===== config.mk =====
export PLATFORM = asap7
export DESIGN_NAME = ticker_message_gen
export DESIGN_NICKNAME = d
export VERILOG_FILES = /design/src/rtl/ticker_message_gen.sv
export SDC_FILE = /design/constraint.sdc
export NUM_CORES = 1
export LEC_CHECK = 0
export CAP_MARGIN = 5
export CORE_ASPECT_RATIO = 0.9
export CORE_UTILIZATION = 25
export CORNER = TC
export DETAILED_ROUTE_END_ITERATION = 10
export DONT_BUFFER_PORTS = 1
export PLACE_DENSITY_LB_ADDON = 0.2
export SYNTH_ARGS = -nofsm -noshare
export SYNTH_HDL_FRONTEND = slang
export SYNTH_SLANG_ARGS = --single-unit

===== constraint.sdc =====
# times in ps, capacitances in fF
create_clock -name KEY -period 250 [get_ports KEY]
set_input_delay 50 -clock KEY [delete_from_list [all_inputs] [get_ports KEY]]
set_output_delay 50 -clock KEY [all_outputs]
set_load 0.5 [all_outputs]

===== src/rtl/ticker_message_gen.sv =====
// Message ticker source: emits one symbol of "HELLO" or "HELP" per enabled KEY edge,
// followed by GAP_LEN blank symbols, and repeats indefinitely.
module ticker_message_gen #(
    parameter int unsigned GAP_LEN = 3
) (
    input  logic       KEY,
    input  logic       SW,
    input  logic       en,
    input  logic       msg_sel,
    output logic [3:0] char_code,
    output logic       char_valid,
    output logic [3:0] index,
    output logic       msg_done
);

    typedef enum logic [1:0] {IDLE, EMIT, GAP} state_t;

    localparam logic [3:0] BLANK   = 4'hF;
    localparam logic [3:0] GAP_MAX = 4'(GAP_LEN);

    // Tables are padded to 8 entries so the 3-bit lookup never leaves the array.
    localparam logic [3:0] MSG_HELLO [0:7] = '{4'h0, 4'h1, 4'h2, 4'h2, 4'h3, BLANK, BLANK, BLANK};
    localparam logic [3:0] MSG_HELP  [0:7] = '{4'h0, 4'h1, 4'h2, 4'h4, BLANK, BLANK, BLANK, BLANK};

    state_t     state_q;
    logic       selLatched_q;
    logic [3:0] charCode_q;
    logic       charValid_q;
    logic [3:0] index_q;
    logic [3:0] gapCnt_q;

    function automatic logic [3:0] msgChar(input logic sel, input logic [3:0] idx);
        return sel ? MSG_HELP[idx[2:0]] : MSG_HELLO[idx[2:0]];
    endfunction

    function automatic logic [3:0] msgLast(input logic sel);
        return sel ? 4'd3 : 4'd4;
    endfunction

    always_ff @(posedge KEY or negedge SW) begin
        if (!SW) begin
            state_q      <= IDLE;
            selLatched_q <= 1'b0;
            charCode_q   <= BLANK;
            charValid_q  <= 1'b0;
            index_q      <= 4'd0;
            gapCnt_q     <= 4'd0;
        end else if (en) begin
            unique case (state_q)
                IDLE: begin
                    state_q      <= EMIT;
                    selLatched_q <= msg_sel;
                    charCode_q   <= msgChar(msg_sel, 4'd0);
                    charValid_q  <= 1'b1;
                    index_q      <= 4'd0;
                end
                EMIT: begin
                    if (index_q != msgLast(selLatched_q)) begin
                        index_q    <= index_q + 4'd1;
                        charCode_q <= msgChar(selLatched_q, index_q + 4'd1);
                    end else if (GAP_MAX == 4'd0) begin
                        // Back-to-back repetition: the next message starts with no blank step.
                        selLatched_q <= msg_sel;
                        charCode_q   <= msgChar(msg_sel, 4'd0);
                        index_q      <= 4'd0;
                    end else begin
                        state_q     <= GAP;
                        charCode_q  <= BLANK;
                        charValid_q <= 1'b0;
                        index_q     <= 4'd0;
                        gapCnt_q    <= 4'd1;
                    end
                end
                GAP: begin
                    if (gapCnt_q < GAP_MAX) begin
                        gapCnt_q <= gapCnt_q + 4'd1;
                    end else begin
                        state_q      <= EMIT;
                        selLatched_q <= msg_sel;
                        charCode_q   <= msgChar(msg_sel, 4'd0);
                        charValid_q  <= 1'b1;
                        index_q      <= 4'd0;
                    end
                end
                default: state_q <= IDLE;
            endcase
        end
    end

    assign char_code  = charCode_q;
    assign char_valid = charValid_q;
    assign index      = index_q;
    assign msg_done   = (state_q == EMIT) && (index_q == msgLast(selLatched_q));

endmodule

==> qor.txt, run 1 <==
DRC errors left: 0
RePlAce Congestion: 0.515
Vias: 934
First-pass GRT wire length: 438 um
Aggregate global routing overflow: 0
Mapped cell area: 13.5 um2
# nets final: 124
Root Buffer: BUFx2
Router iterations before antenna repair: 4
P per Cell Area: 23,600 mW/mm2
N_diodes: 0
Hold crit path type: primary input to register
Largest net degree at the start of global routing: 17
Seq/Total Area, Yosys: 0.448
Die Area: 87.6 um2
Top cells by area, synth: DFFASRHQNx1 (45%), AO21x1 (6.5%), AND3x1 (4.5%)
PostCTS Resize Cnt: 0
Slowest CP cell: DFFASRHQNx1
Final setup margin: -14.6 ps
Worst-Margin Slew: 82.4 ps
Post-synthesis register bit count: 16
Number of global-route vias before repair: 915
Internal: 0.236 mW
Setup_tns: -14.6 ps
Outcome: finished, violations left
Final Max Tran Viols: 0
DR iter-0 viols: 27
Static Leakage: 10.7 nW
Sequential Power Share: 0.349
CTS max path bufs: 2
WP data required: 200 ps
Height of the die: 8.98 um
Netlist cell types: 26
Hold Vio Cnt, Final: 0
Max-cap violation count: 0
CP max FO: 5
Fraction of final layout cells sized beyond drive strength 1: 0.277
Failing checks: setup timing
Vias/cell: 5.53
Core area: 52.1 um2
Average size of a mapped cell: 0.145 um2
Hold slack: 3.81 ps
Initial core utilization: 0.260
CP bufs+invs: 1
WL/cell: 1.60 um
Share of power burned in combinational logic: 0.521
Crit end category: output pin
Max incr delay on CP: 85 ps
Final Power: 0.387 mW
Synth area leader: DFFASRHQNx1
FF-to-FF path depth: 5
Peak supply drop: 3.30 mV
Worst rel slew slack: 0.742
Top cell type's share of synthesized area: 0.448
Worst-Skew Late Latency: 45 ps
Startpoint types: register
Hpwl dp: 212 um
Number of cells on the critical path: 3
Clock sinks: 16
Layout area overhead: 21.2%
Post-synthesis instance total: 93
Clk slew on worst S/H paths: 31 ps
CP delay by family, top: flip-flops
DIE WIDTH: 9.75 um
CTS tree: done
Fmax: 3780 MHz
H-tree depth: 1
Clk pwr share: 0.130
Fin crit period: 265 ps
Antenna viol nets, final: 0
Worst path cell trace: INVx5 > AND4x1 > OA21x2
Site row count: 25
Buffers on Ports: 0
Util after Layout: 0.315
Setup Skew: 5.11 ps
Number of I/O pins: 14
Post-Place Worst Slack: 7.60 ps
CTS Buf Count: 3
Switching share of power: 0.391
Critical path class: register to output pin
Setup violators final: 1
YS warnings: 1
RSZ-0062 raised after global routing: true
Worst path arrival time: 215 ps
Total GRT Usage: 0.0401
WL final: 271 um
Switching power: 0.151 mW
Worst Hold Depth: 2
Period utilization: 1.06
[flip-flops by register name, summed over array words and instances, names as in the netlist]
signal        flops
char_code         4
char_valid        1
gapCnt_q          4
index             4
selLatched_q      1
state_q           2
[what timing repair did]
action / CTS / global route
endpoints found under the setup margin: 1 / 1
endpoints found under the hold margin: 16 / 0
pin swaps: 1 / 1
hold buffers: 1 / 0
setup buffers: 1 / 1
[Yosys cell counts]
cell and n:
AND2x2 2, AND3x4 1, AO32x1 3, BUFx6f 4, AND3x1 7, AOI21x1 1, INVx1 14, AND4x1 1
OR3x1 2, AND2x4 1, NOR2x1 4, XNOR2x2 1, AO21x1 10, OA21x2 2, OR4x1 3, AOI211x1 1
OA211x2 4, DFFASRHQNx1 16, TIEHIx1 1, INVx5 1, XOR2x2 1, NOR2x2 2, OR2x2 2, NAND2x1 3
OAI21x1 5, AO31x2 1
[cell usage in the layout, fill, tap and decap left out]
cell,Yosys,routed
DFFASRHQNx1,16,16
TIEHIx1,1,16
INVx1,14,14
AO21x1,10,10
BUFx3,0,10
AND3x1,7,7
OAI21x1,5,5
OA211x2,4,4
NOR2x1,4,4
BUFx2,0,4
OR4x1,3,3
NAND2x1,3,3
AO32x1,3,3
NOR2x2,2,2
OA21x2,2,2
AND2x2,2,2
OR2x2,2,2
OR3x1,2,2
INVx5,1,1
AND4x1,1,1
AO31x2,1,1
AND3x4,1,1
AOI211x1,1,1
XOR2x2,1,1
AND2x4,1,1
AOI21x1,1,1
XNOR2x2,1,1
BUFx8,0,1
[layer usage]
layer	global-route usage	vias to the layer above	routed length, um
M1	-	351	-
M2	0.0815	529	107
M3	0.0774	43	125
M4	0.0252	11	28
M5	0.0111	0	9
M6	0	0	0
M7	0	-	0
[path summary, 6_finish.rpt]
| kind | from | end | slack, ps |
|---|---|---|---|
| max | index[2] | msg_done | -15 |
| min | en | gapCnt_q[0] | 4 |
| max reg2reg | gapCnt_q[2] | index[0] | 9 |
| min reg2reg | char_code[1] | char_code[1] | 55 |
| max in group asynchronous | SW | char_code[0] | 191 |
| min in group asynchronous | SW | char_valid | 9 |
[power groups by stage]
stage | Clock [mW] | Sequential (mW) | Combinational [mW]
finish | 0.0502 | 0.135 | 0.202
detailed placement | 0 | 0.140 | 0.193
CTS | 0.0513 | 0.136 | 0.200
global placement | 0 | 0.140 | 0.193
global route | 0.0537 | 0.137 | 0.213
floorplan | 0 | 0.131 | 0.183
[cell type report]
type	instances	area [um2]
tap	50	1.46
inverter	15	0.714
fill	252	35.7
timing repair buffer	11	0.948
sequential	16	6.07
clock buffer	4	0.394
multi-input combinational	57	6.12
tie	16	0.700
[kinds of logic (layout without fill, tap and decap cells)]
family / count (synthesis) / after routing / synth area share
buffers and inverters: 19 / 30 / 0.0959
other: 1 / 16 / 0.00323
and+or+nand+nor: 28 / 28 / 0.207
AOI/OAI and AO/OA: 27 / 27 / 0.222
DFF: 16 / 16 / 0.448
xor gates and xnor gates: 2 / 2 / 0.0237
[metrics by stage]
step | area (um2) | std cells
after floorplan | 14.2 | 108
after global placement | 15.8 | 162
after detailed placement | 15.8 | 162
after CTS | 16.3 | 168
after global routing | 16.4 | 169
final | 16.4 | 169
Power figures use the tool's default switching activity.
==> run 2: changes to the inputs <==
clock period = 225 ps   (was 250 ps; I/O delays follow)
==> run 2 against run 1 <==
  * The run still ends with setup timing unresolved
  * Die area unchanged
  * Sequential cell count is the same
  * Critical path depth stayed put
  * Core utilization rose by 4.8 points
  * First-iteration DRC count is 52% lower
  * Count of clock-buffer cells in the layout stayed put
  * Non-clock buffer count rose by 23
  * Wire length rose by 3.3%
  * Sequential power rose by 7%
  * Largest power group unchanged
==> qor.txt, run 2 (synthesis gave the netlist of run 1 again) <==
Root Buffer: BUFx2
Worst path cell trace: BUFx6f > AND4x1 > OA21x2
P per Cell Area: 27,200 mW/mm2
Setup violators final: 6
Max incr delay on CP: 76 ps
M4 Track Usage GR: 0.0142
Initial core utilization: 0.260
First-pass GRT wire length: 460 um
M3 usage in global routing: 0.0818
Max-cap violation count: 0
Core area: 52.1 um2
CTS max path bufs: 2
Most common cell after layout, fill and taps aside: BUFx3
N_diodes: 0
Worst path arrival time: 209 ps
# nets final: 147
Util after Layout: 0.363
Fmax: 3940 MHz
Antenna viol nets, final: 0
Final setup margin: -28.8 ps
RSZ-0062 raised after global routing: true
Layout area overhead: 39.8%
CTS tree: done
CP max FO: 3
Height of the die: 8.98 um
Site row count: 25
Worst rel slew slack: 0.751
Number of I/O pins: 14
Hpwl dp: 215 um
Worst-Skew Late Latency: 45 ps
Hold crit path type: primary input to asynchronous set/reset pin
DRC errors left: 0
DIE WIDTH: 9.75 um
Largest net degree at the start of global routing: 17
WP data required: 180 ps
CP delay by family, top: flip-flops
Clock sinks: 16
Critical path class: register to output pin
Clk slew on worst S/H paths: 31 ps
WL/cell: 1.46 um
Outcome: finished, violations left
Vias: 1,007
H-tree depth: 1
DR iter-0 viols: 13
# placed instances: 176
Static Leakage: 14.8 nW
Period utilization: 1.13
Commonest cells after routing, fill and taps aside: BUFx3 (26), DFFASRHQNx1 (16), TIEHIx1 (16), INVx1 (11), AO21x1 (10)
Aggregate global routing overflow: 0
M2 Use GR: 0.0946
CTS Buf Count: 3
Die Area: 87.6 um2
Router iterations before antenna repair: 2
Hold Vio Cnt, Final: 0
Vias/cell: 5.24
Fin crit period: 254 ps
Total GRT Usage: 0.0429
Post-Layout Cell Count: 192
Failing checks: setup timing
Fraction of final layout cells sized beyond drive strength 1: 0.423
Slowest CP cell: DFFASRHQNx1
Buffers on Ports: 0
Busiest grt layer: M2
Worst-Margin Slew: 79.7 ps
WL final: 280 um
Startpoint types: register
RePlAce Congestion: 0.508
Peak supply drop: 3.96 mV
Crit end category: output pin
Number of global-route vias before repair: 949
Setup Skew: 4.75 ps
Final Max Tran Viols: 0
CP bufs+invs: 1
[run 2: changes by cell type in the layout (fill, tap and decap cells not counted), moves of 2 or more]
cell	before	now
BUFx6f	0	6
INVx1	14	11
BUFx3	10	26
INVx3	0	2
[run 2: worst paths after layout]
kind / startpoint / to / cells past startpoint / slack [ps]
min in group KEY: en / gapCnt_q[3] / 2 / 10
min reg2reg: char_code[1] / char_code[1] / 1 / 55
max: index[0] / msg_done / 3 / -29
min: SW / char_valid / 1 / 3
max reg2reg: index[0] / char_code[1] / 5 / -15
max in group asynchronous: SW / char_code[0] / 1 / 177
[run 2: through the flow]
step	setup TNS (ps)	cell area, um2	power, mW	hold WS (ps)	setup WS (ps)
2_1_floorplan	-55.8	14.2	0.349	18.3	-12.1
3_3_place_gp	-11.2	17.2	0.416	19.7	-5.34
3_5_place_dp	-16.8	17.2	0.417	19.5	-10.9
4_1_cts	-63.2	18.6	0.508	2.80	-31.4
5_1_grt	-136	18.9	0.538	0.495	-38.6
6_report	-65.7	18.9	0.515	2.98	-28.8
[run 2: power breakdown]
group | switching (mW) | internal, mW | leakage, nW
registers | 0.0231 | 0.122 | 2.67
clock network | 0.0281 | 0.0286 | 0.443
logic | 0.138 | 0.175 | 11.7
total | 0.189 | 0.326 | 14.8
[run 2: timing repair]
action / CTS / global route
setup endpoints to repair: 8 / 13
gates resized for setup: 9 / 5
hold buffers: 2 / 0
setup buffers: 8 / 2
hold endpoints to repair: 17 / 0
pin swaps: 6 / 11
[run 2: cell type report]
cell class	count	area, um2
tie	16	0.700
inverter	15	0.816
sequential	16	6.07
fill	277	33.2
tap	50	1.46
multi-input combinational	57	6.18
clock buffer	4	0.394
timing repair buffer	34	3.30
[run 2: worst reg2reg max path, stage delays in order (launching register included)]
cell	delay, ps
DFFASRHQNx1	78
BUFx6f	27
BUFx3	25
OA211x2	41
OR4x1	43
OAI21x1	10
[run 2: metal layers]
layer,vias to the layer above,wire (um)
M7,-,0
M6,0,0
M5,0,13
M4,14,17
M3,36,128
M2,560,120
M1,397,-
==> run 3: changes to the inputs <==
ABC_AREA = 1   (was default)
==> run 3 against run 2 <==
  * The run still ends with setup timing unresolved
  * Wire length is 15% higher
  * Combinational power rose by 53%
  * Synthesized cell count increased by 28%
  * Critical path type unchanged
  * Largest power group unchanged
==> qor.txt, run 3 <==
Most frequent cell after synthesis: NAND2x1
Fin crit period: 266 ps
Failing checks: setup timing
Final Power: 0.672 mW
Fraction of final layout cells sized beyond drive strength 1: 0.408
Average size of a mapped cell: 0.136 um2
Clk slew on worst S/H paths: 33 ps
Worst-Skew Late Latency: 46 ps
Top cells by area, synth: DFFASRHQNx1 (37%), NAND2x1 (12%), OAI21x1 (10%)
Seq/Total Area, Yosys: 0.375
Post-Layout Cell Count: 233
Startpoint types: register
M3 wire len: 168 um
# placed instances: 207
Aggregate global routing overflow: 0
Largest net degree at the start of global routing: 17
Vias: 1,149
First-pass GRT wire length: 523 um
Clock sinks: 16
Total GRT Usage: 0.0419
Critical path class: register to output pin
RePlAce Congestion: 0.545
Layout area overhead: 41.4%
DIE WIDTH: 10.5 um
Site row count: 27
Static Leakage: 18.4 nW
Fillers: 307
M4 Track Usage GR: 0.0195
Synth area leader: DFFASRHQNx1
Die Area: 101 um2
Post-synthesis register bit count: 16
Fmax: 3760 MHz
Buffers on Ports: 0
Post-synth top cells: NAND2x1 (22), INVx1 (17), DFFASRHQNx1 (16), OAI21x1 (14)
Number of I/O pins: 14
Height of the die: 9.63 um
Synth async-reset ratio: 1.00
Initial core utilization: 0.264
Hold Vio Cnt, Final: 0
M3 usage in global routing: 0.0907
Setup Skew: 4.84 ps
Number of global-route vias before repair: 1,113
Peak supply drop: 4.78 mV
Reg2Reg Setup Slack: -12 ps
Hold slack: 1.07 ps
Crit end category: output pin
Final setup margin: -40.8 ps
Worst path arrival time: 221 ps
Worst-Margin Slew: 81.3 ps
WP data required: 180 ps
WL final: 323 um
Top cell type's share of synthesized area: 0.375
N_diodes: 0
Antenna viol nets, final: 0
Post-synthesis instance total: 119
WL M2: 131 um
# nets final: 184
M2 Use GR: 0.0853
Netlist cell types: 24
Setup violators final: 11
Wire length on M4: 19 um
Seq. cell area: 6.07 um2
Worst rel slew slack: 0.746
Vias/cell: 4.93
WL/cell: 1.39 um
Root Buffer: BUFx2
Core area: 61.4 um2
CP max FO: 5
Hpwl dp: 254 um
YS warnings: 1
Mapped cell area: 16.2 um2
Multi-input logic area: 8.73 um2
Period utilization: 1.18
CTS tree: done
CTS Buf Count: 3
Final Max Tran Viols: 0
Max-cap violation count: 0
CTS max path bufs: 2
Main synth FF type: DFFASRHQNx1
Outcome: finished, violations left
Busiest grt layer: M3
DR iter-0 viols: 2
Commonest cells after routing, fill and taps aside: BUFx3 (34), NAND2x1 (20), DFFASRHQNx1 (16), TIEHIx1 (16), OAI21x1 (14)
Most common cell after layout, fill and taps aside: BUFx3
FF-to-FF path depth: 7
P per Cell Area: 29,400 mW/mm2
Util after Layout: 0.373
RSZ-0062 raised after global routing: true
H-tree depth: 1
Hold crit path type: primary input to asynchronous set/reset pin
DRC errors left: 0
Router iterations before antenna repair: 2
-- run 3: changes by cell type in the layout (fill, tap and decap cells not counted), moves of 3 or more --
| cell | before | now |
|---|---|---|
| INVx2 | 0 | 3 |
| OR4x1 | 3 | 0 |
| NAND2x2 | 0 | 8 |
| AOI21x1 | 1 | 8 |
| NOR2x1 | 3 | 8 |
| NAND3x1 | 0 | 3 |
| AND3x1 | 7 | 2 |
| OAI21x1 | 5 | 14 |
| BUFx3 | 26 | 34 |
| OA211x2 | 4 | 0 |
| NAND2x1 | 3 | 20 |
| AO32x1 | 3 | 0 |
| BUFx6f | 6 | 9 |
| AO21x1 | 10 | 2 |
-- run 3: logic make-up after synthesis --
| kind of cell | Yosys count | synth area share |
|---|---|---|
| AO/OA/AOI/OAI | 28 | 0.200 |
| XOR/XNOR | 3 | 0.0297 |
| buffers and inverters | 23 | 0.0901 |
| flip-flops | 16 | 0.375 |
| other | 1 | 0.00270 |
| AND/OR/NAND/NOR | 48 | 0.303 |
-- run 3: per-stage QoR --
step | area [um2] | setup TNS (ps) | worst slack [ps]
2_1_floorplan | 16.8 | -113 | -15.5
3_3_place_gp | 20.1 | -3.42 | -1.74
3_5_place_dp | 20.1 | -1.63 | -1.63
4_1_cts | 21.3 | -97.4 | -42.8
5_1_grt | 22.9 | -230 | -53.4
6_report | 22.9 | -116 | -40.8
-- run 3: layout make-up --
cell class                      count  share of cell area
Tap cell                           54              0.0688
Tie cell                           16              0.0306
Clock buffer                        4              0.0172
Sequential cell                    16               0.265
Timing Repair Buffer               45               0.194
Multi-Input combinational cell     79               0.382
Inverter                           19              0.0433
-- run 3: repair_timing --
action / CTS / global route
endpoints found under the hold margin: 17 / 0
setup endpoints to repair: 7 / 18
hold buffers: 2 / 0
resized for setup: 4 / 13
setup buffers: 7 / 14
pin swaps: 11 / 15
-- run 3: critical path, stage by stage, from the launching register on --
cell	delay, ps
DFFASRHQNx1	74
BUFx3	32
NAND2x1	17
AOI21x1	17
NAND2x1	22
NOR2x1	12
-- run 3: power breakdown --
| part | internal, mW | switching [mW] | leakage (nW) |
|---|---|---|---|
| clock network | 0.0286 | 0.0298 | 0.443 |
| registers | 0.115 | 0.0204 | 2.58 |
| logic | 0.233 | 0.246 | 15.4 |
| total | 0.376 | 0.296 | 18.4 |
-- run 3: final timing paths --
| path | to | start |
|---|---|---|
| min in group KEY | selLatched_q | msg_sel |
| worst max-delay path | msg_done | selLatched_q |
| worst min register to register | char_code[0] | char_code[0] |
| max in group asynchronous | char_code[3] | SW |
| worst min-delay path | index[1] | SW |
| worst max register to register | gapCnt_q[1] | selLatched_q |
-- run 3: layer usage --
layer / vias to the layer above / part of all wire
M2: 642 / 0.41
M7: - / 0
M1: 473 / -
M3: 27 / 0.52
M5: 0 / 0.012
M4: 7 / 0.059
M6: 0 / 0
